**config.mk**
```make
export PLATFORM = asap7
export DESIGN_NAME = logic_loom
export DESIGN_NICKNAME = d
export VERILOG_FILES = /design/src/rtl/logic_loom_pkg.sv /design/src/rtl/logic_loom.sv
export SDC_FILE = /design/constraint.sdc
export NUM_CORES = 1
export LEC_CHECK = 0
export BUFFER_PORTS_ARGS = -buffer_cell BUFx4_ASAP7_75t_R
export CAP_MARGIN = 10
export CORE_AREA = 1 1 5.1 5.3
export CORNER = BC
export DETAILED_ROUTE_END_ITERATION = 16
export DIE_AREA = 0 0 6.1 6.3
export GPL_ROUTABILITY_DRIVEN = 0
export PLACE_DENSITY = 0.41
export SLEW_MARGIN = 20
export SYNTH_ARGS = -nofsm -noshare
export SYNTH_HDL_FRONTEND = slang
export SYNTH_SLANG_ARGS = --single-unit
```
**constraint.sdc**
```tcl
# times in ps, capacitances in fF
create_clock -name clk -period 140 [get_ports clk]
set_input_delay 28 -clock clk [delete_from_list [all_inputs] [get_ports clk]]
set_output_delay 28 -clock clk [all_outputs]
set_load 2 [all_outputs]
```
**src/rtl/logic_loom_pkg.sv**
```systemverilog
// logic_loom_pkg: state encoding and fixed pattern for the 1011 sequence detector
package logic_loom_pkg;
    typedef enum logic [2:0] {
        IDLE = 3'd0,
        S1   = 3'd1,
        S10  = 3'd2,
        S101 = 3'd3,
        HIT  = 3'd4
    } state_e;
    localparam logic [3:0] PATTERN = 4'b1011;
endpackage

```
**src/rtl/logic_loom.sv**
```systemverilog
// logic_loom: overlapping Moore detector for serial pattern 1011 with a one-cycle match flag
module logic_loom
    import logic_loom_pkg::*;
(
    input  logic n,
    input  logic clk,
    input  logic reset,
    output logic out
);
    state_e state_q, state_d;
    always_comb begin
        state_d = IDLE;
        case (state_q)
            IDLE:    state_d = n ? S1   : IDLE;
            S1:      state_d = n ? S1   : S10;
            S10:     state_d = n ? S101 : IDLE;
            S101:    state_d = n ? HIT  : S10;
            HIT:     state_d = n ? S1   : S10;
            default: state_d = IDLE;
        endcase
    end
    always_ff @(posedge clk) begin
        state_q <= reset ? IDLE : state_d;
    end
    assign out = (state_q == HIT);
endmodule

```
==> impl_metrics.env, run 1 <==
export IMPL_wl_per_cell_microns=0.782
export IMPL_arrival_ps=110
export IMPL_p_leak_nw=2.06
export IMPL_wl_m3_microns=16
export IMPL_first_global_vias=187
export IMPL_drive_gt1_share_pct=60.0
export IMPL_io_buffers=3
export IMPL_finalHoldViolations=0
export IMPL_wirelength_m2_microns=18
export IMPL_drcViolationCount=0
export IMPL_largest_reg_flops=3
export IMPL_fin_crit_sh_pct=98.9
export IMPL_rsz0062_at_grt="true"
export IMPL_final_util_pct=22.8
export IMPL_n_antenna_cell=0
export IMPL_antenna_left=0
export IMPL_syn2layout_area_growth_pct=81.0
export IMPL_wl_m4_microns=5
export IMPL_grtUsageTotal_pct=1.67
export IMPL_ios=4
export IMPL_fin_nets=29
export IMPL_top_register="state_q"
export IMPL_seq_area_frac_synth_pct=42.3
export IMPL_synth_top_area_share_pct=42.3
export IMPL_critPathMaxFanout=2
export IMPL_synth_area_leaders="DFFHQNx1 (42%), AND3x1 (13%), OA31x2 (11%)"
export IMPL_drt_iter0_drc=2
export IMPL_multi_input_area_sq_um=0.948
export IMPL_syn_nets=19
export IMPL_slew_viol_final=0
export IMPL_worstSetupPathType="flop to output pin"
export IMPL_worstMarginPinSlew_ps=32.7
export IMPL_cts_sinks=3
export IMPL_start_kind="flop"
export IMPL_cts_made_buffers=3
export IMPL_dr_pass1_iters=2
export IMPL_rows=15
export IMPL_fin_crit_ps=138
export IMPL_drt_wl_total_microns=43
export IMPL_power_density_nw_per_um2=25900
export IMPL_ir_drop_uv=3010
export IMPL_crit_path_end_kind="output pin"
export IMPL_synth_top_area_cell="DFFHQNx1"
export IMPL_cts_tree="done"
export IMPL_synth_area_sq_um=2.07
export IMPL_placed_area_sq_um=3.25
export IMPL_setup_viol_count_final=0
export IMPL_grt_pass1_wl_microns=70
export IMPL_vias=185
export IMPL_ys_ff_latch=3
export IMPL_overflow=0
export IMPL_clock_path_buffers=2
export IMPL_crit_required_ps=112
export IMPL_nFillCells=83
export IMPL_synth_cell_type_count=9
export IMPL_die_area_sq_um=38.4
export IMPL_fin_skew_ps=0.888
export IMPL_min_path_type="primary input to flop"
export IMPL_grt_max_degree=6
export IMPL_max_cap_violations=0
export IMPL_regArea_sq_um=0.889
export IMPL_syn_avg_cell_area_sq_um=0.129
export IMPL_relSlewSlack_pct=89.8
export IMPL_reg_largest_list="state_q: 3 flops"
export IMPL_clock_latency_ps=25
export IMPL_via_per_inst=3.36
export IMPL_ctsRootBufferMaster="BUFx2"
export IMPL_status="complete, no violations"
export IMPL_initial_core_util_pct=12.6
export IMPL_core_area_sq_um=16.4
export IMPL_finalInstanceArea_sq_um=3.75
export IMPL_hpwl_microns=27.9
export IMPL_path_clk_slew_ps=7
export IMPL_die_w_microns=6.10
export IMPL_cts_max_level=1
export IMPL_die_h_microns=6.30
export IMPL_ys_warnings_count=1
export IMPL_max_freq_mhz=7220
export IMPL_synthCells=16
## per-stage QoR
| step | setup slack, ps | total power [W] | TNS [ps] | hold slack, ps | std cells |
|---|---|---|---|---|---|
| finish | 1.52 | 0.0000971 | 0 | 21.8 | 55 |
| global route | -1.33 | 0.000101 | -1.33 | 20.6 | 55 |
| CTS | 1.29 | 0.0000982 | 0 | 21.1 | 55 |
| detailed placement | 19.9 | 0.0000422 | 0 | 48.2 | 49 |
| global placement | 19.6 | 0.0000422 | 0 | 48.2 | 49 |
| floorplan | 28.8 | 0.0000393 | 0 | 28.0 | 16 |
## routing by layer
metal	share of wire (%)	global-route usage, %
M2	42	3.27
M7	0	0
M4	12	1.49
M5	7.0	1.85
M3	37	2.03
M6	0	0
## power by group
| group | switching (W) | internal (W) |
|---|---|---|
| logic | 0.00000326 | 0.00000422 |
| registers | 0.00000120 | 0.0000337 |
| clock network | 0.0000175 | 0.0000373 |
## final cells by class
| class | count | area share (%) |
|---|---|---|
| multi-input cells | 8 | 25.3 |
| flip-flops and latches | 3 | 23.7 |
| well taps | 30 | 23.3 |
| repair buffers | 5 | 13.2 |
| clock buffers | 4 | 7.78 |
| inverters | 5 | 6.61 |
## cells by family (layout without fill, tap and decap cells)
| family | Yosys count | in the layout | synth area share, % |
|---|---|---|---|
| buffers and inverters | 5 | 14 | 12.0 |
| DFF | 3 | 3 | 42.3 |
| adders and majority gates | 1 | 1 | 6.34 |
| AOI/OAI and AO/OA | 1 | 1 | 10.6 |
| and+or+nand+nor | 6 | 6 | 28.9 |
## placed cells by master, fill, tap and decap left out
| master | n |
|---|---|
| BUFx2 | 4 |
| AND3x1 | 3 |
| INVx1 | 3 |
| INVx2 | 2 |
| BUFx4 | 2 |
| BUFx3 | 2 |
| DFFHQNx1 | 2 |
| MAJx2 | 1 |
| AND5x1 | 1 |
| AND4x1 | 1 |
| AND4x2 | 1 |
| OA31x2 | 1 |
| BUFx4f | 1 |
| DFFHQNx2 | 1 |
## final timing paths
path | cells past startpoint | slack (ps) | endpoint | start
max | 3 | 2 | out | state_q[2]$_SDFF_PP0_
min | 2 | 22 | state_q[0]$_SDFF_PP0_ | n
max reg2reg | 4 | 23 | state_q[1]$_SDFF_PP0_ | state_q[1]$_SDFF_PP0_
min reg2reg | 2 | 57 | state_q[2]$_SDFF_PP0_ | state_q[0]$_SDFF_PP0_
## critical path, cell delays in order (launching register included)
cell	delay, ps
DFFHQNx2	43
INVx2	8
AND3x1	19
BUFx4f	14
## synthesized netlist by cell type, drive strengths merged
| library cell | number |
|---|---|
| OA31 | 1 |
| INV | 5 |
| AND5 | 1 |
| DFFHQN | 3 |
| MAJ | 1 |
| AND4 | 2 |
| AND3 | 3 |
## timing repair
action	in CTS	in global routing
resized for setup	2	0
pin swaps	0	0
setup buffers	2	0
setup endpoints to repair	1	1
hold buffers	0	0
(Power assumes the default switching activity.)
==> inputs of run 2 (changes only) <==
Settings changed: ABC_AREA from default to 1, PLACE_DENSITY 0.41 to 0.43, TNS_END_PERCENT from default to 1.
==> run 2 against run 1 <==
Synthesized cell count up 19%. Utilization up 2.8 points. Hold slack better by 5.3 ps. Clock skew about the same. Maximum frequency up 1.4%. Critical endpoint unchanged. Global-route usage about the same. Flip-flop and latch count unchanged. Largest power group unchanged.
==> impl_metrics.env, run 2 <==
export IMPL_status="complete, no violations"
export IMPL_fin_nets=34
export IMPL_finalHoldViolations=0
export IMPL_ys_warnings_count=1
export IMPL_max_freq_mhz=7320
export IMPL_synth_top_area_share_pct=37.3
export IMPL_cts_max_level=1
export IMPL_placed_area_sq_um=3.53
export IMPL_place_ws_ps=17.8
export IMPL_power_density_nw_per_um2=24800
export IMPL_slew_viol_final=0
export IMPL_die_area_sq_um=38.4
export IMPL_largest_reg_flops=3
export IMPL_critPathMaxStageDelay_ps=45
export IMPL_die_w_microns=6.10
export IMPL_synth_async_reset_ratio_pct=0
export IMPL_grt_max_degree=6
export IMPL_fin_skew_ps=0.868
export IMPL_critPathMaxFanout=2
export IMPL_cts_made_buffers=3
export IMPL_finalNonFillerCells=60
export IMPL_n_antenna_cell=0
export IMPL_initial_core_util_pct=14.3
export IMPL_synth_top_area_cell="DFFHQNx1"
export IMPL_p_leak_nw=2.29
export IMPL_ctsRootBufferMaster="BUFx2"
export IMPL_start_kind="flop"
export IMPL_relSlewSlack_pct=87.6
export IMPL_wl_per_cell_microns=0.767
export IMPL_io_buffers=3
export IMPL_synthCells=19
export IMPL_top_register="state_q"
export IMPL_rows=15
export IMPL_clock_latency_ps=25
export IMPL_cts_sinks=3
export IMPL_overflow=0
export IMPL_crit_required_ps=112
export IMPL_mostFrequentLayoutCells="NOR2x1 (6), BUFx2 (4), BUFx3 (4)"
export IMPL_syn_avg_cell_area_sq_um=0.124
export IMPL_cts_tree="done"
export IMPL_fin_crit_sh_pct=97.5
export IMPL_finalInstanceArea_sq_um=4.21
export IMPL_setup_viol_count_final=0
export IMPL_grt_pass1_wl_microns=69
export IMPL_cp_top_family="flip-flops"
export IMPL_core_area_sq_um=16.4
export IMPL_worstSetupPathType="flop to output pin"
export IMPL_reg_largest_list="state_q: 3 flops"
export IMPL_seq_area_frac_synth_pct=37.3
export IMPL_grtUsageTotal_pct=1.69
export IMPL_synth_cell_type_count=7
export IMPL_ir_drop_uv=3310
export IMPL_layout_setup_ws_ps=3.44
export IMPL_via_per_inst=3.00
export IMPL_antenna_left=0
export IMPL_first_global_vias=203
export IMPL_crit_path_end_kind="output pin"
export IMPL_synth_area_sq_um=2.35
export IMPL_arrival_ps=109
export IMPL_crit_slowest_cell="DFFHQNx2"
export IMPL_path_buf_inv=1
export IMPL_drcViolationCount=0
export IMPL_hpwl_microns=29.4
export IMPL_max_cap_violations=0
export IMPL_final_util_pct=25.7
export IMPL_synth_top_cells_by_count="NOR2x1 (6), AOI21x1 (3), DFFHQNx1 (3), INVx1 (3), NAND2x2 (2)"
export IMPL_fin_hold_ws_ps=27.1
export IMPL_min_path_type="primary input to flop"
export IMPL_fin_crit_ps=137
export IMPL_clock_path_buffers=2
export IMPL_drt_wl_total_microns=46
export IMPL_syn_nets=22
export IMPL_syn2layout_area_growth_pct=79.5
export IMPL_crit_chain="NAND2x2 > NOR2x1 > BUFx4f"
export IMPL_synth_flop_cell="DFFHQNx1"
export IMPL_r2r_setup_slack_ps=20
export IMPL_dp_cells=52
export IMPL_die_h_microns=6.30
export IMPL_synth_area_leaders="DFFHQNx1 (37%), NOR2x1 (22%), AOI21x1 (15%)"
export IMPL_drt_iter0_drc=0
export IMPL_dr_pass1_iters=1
export IMPL_worstMarginPinSlew_ps=39.7
export IMPL_vias=180
export IMPL_final_common_cell="NOR2x1"
export IMPL_rsz0062_at_grt="true"
export IMPL_ys_ff_latch=3
export IMPL_synth_most_common_cell="NOR2x1"
export IMPL_drive_gt1_share_pct=53.3
export IMPL_ios=4
export IMPL_path_clk_slew_ps=7
run 2: cell types whose count changed in the layout (fill, tap and decap cells not counted), sizes merged, moves of 3 or more:
cell   before  now
NOR2        0    6
AND3        3    0
AOI21       0    3
NAND2       0    3
run 2: final cells by class:
class	instances	area, sq um
inverters	3	0.131
clock buffers	4	0.292
repair buffers	7	0.671
fillers	86	12.2
flip-flops and latches	3	0.904
well taps	30	0.875
multi-input cells	13	1.34
run 2: cells by family after synthesis:
family / synth area share, %
AO/OA/AOI/OAI: 14.9
flip-flops: 37.3
buffers and inverters: 5.59
AND/OR/NAND/NOR: 42.2
run 2: worst reg2reg max path: stages (launching register included):
cell      delay (ps)
DFFHQNx2          44
NAND2x2            9
BUFx3             13
BUFx3             12
AOI21x1           14
NAND2x2           10
NOR2x1             8
run 2: stage by stage:
stage                     setup TNS [ps]  power [W]
after detailed placement               0  0.0000462
after CTS                              0   0.000104
final                                  0   0.000105
after floorplan                        0  0.0000427
after global routing              -0.828   0.000109
after global placement                 0  0.0000460
run 2: power breakdown:
group | total, W | switching (W) | internal (W)
sequential | 0.0000353 | 0.00000122 | 0.0000341
clock | 0.0000545 | 0.0000172 | 0.0000373
combinational | 0.0000148 | 0.00000691 | 0.00000792
run 2: path summary, 6_finish.rpt:
kind / from / to / cells past startpoint
setup reg to reg: state_q[1]$_SDFF_PP0_ / state_q[2]$_SDFF_PP0_ / 6
setup / recovery: state_q[0]$_SDFF_PP0_ / out / 3
hold reg to reg: state_q[2]$_SDFF_PP0_ / state_q[2]$_SDFF_PP0_ / 2
hold / removal: n / state_q[2]$_SDFF_PP0_ / 3
run 2: timing repair:
item                                    in CTS  in global routing
setup buffers                                3                  1
resized for setup                            2                  1
hold buffers                                 0                  0
pin swaps                                    1                  1
endpoints found under the setup margin       1                  1
run 2: layer usage:
metal,routed length [microns],up-vias,global-route usage (%)
M7,0,-,0
M6,0,0,0
M5,1,0,1.31
M4,4,2,1.38
M3,21,8,2.93
M2,18,92,2.86
M1,-,78,-
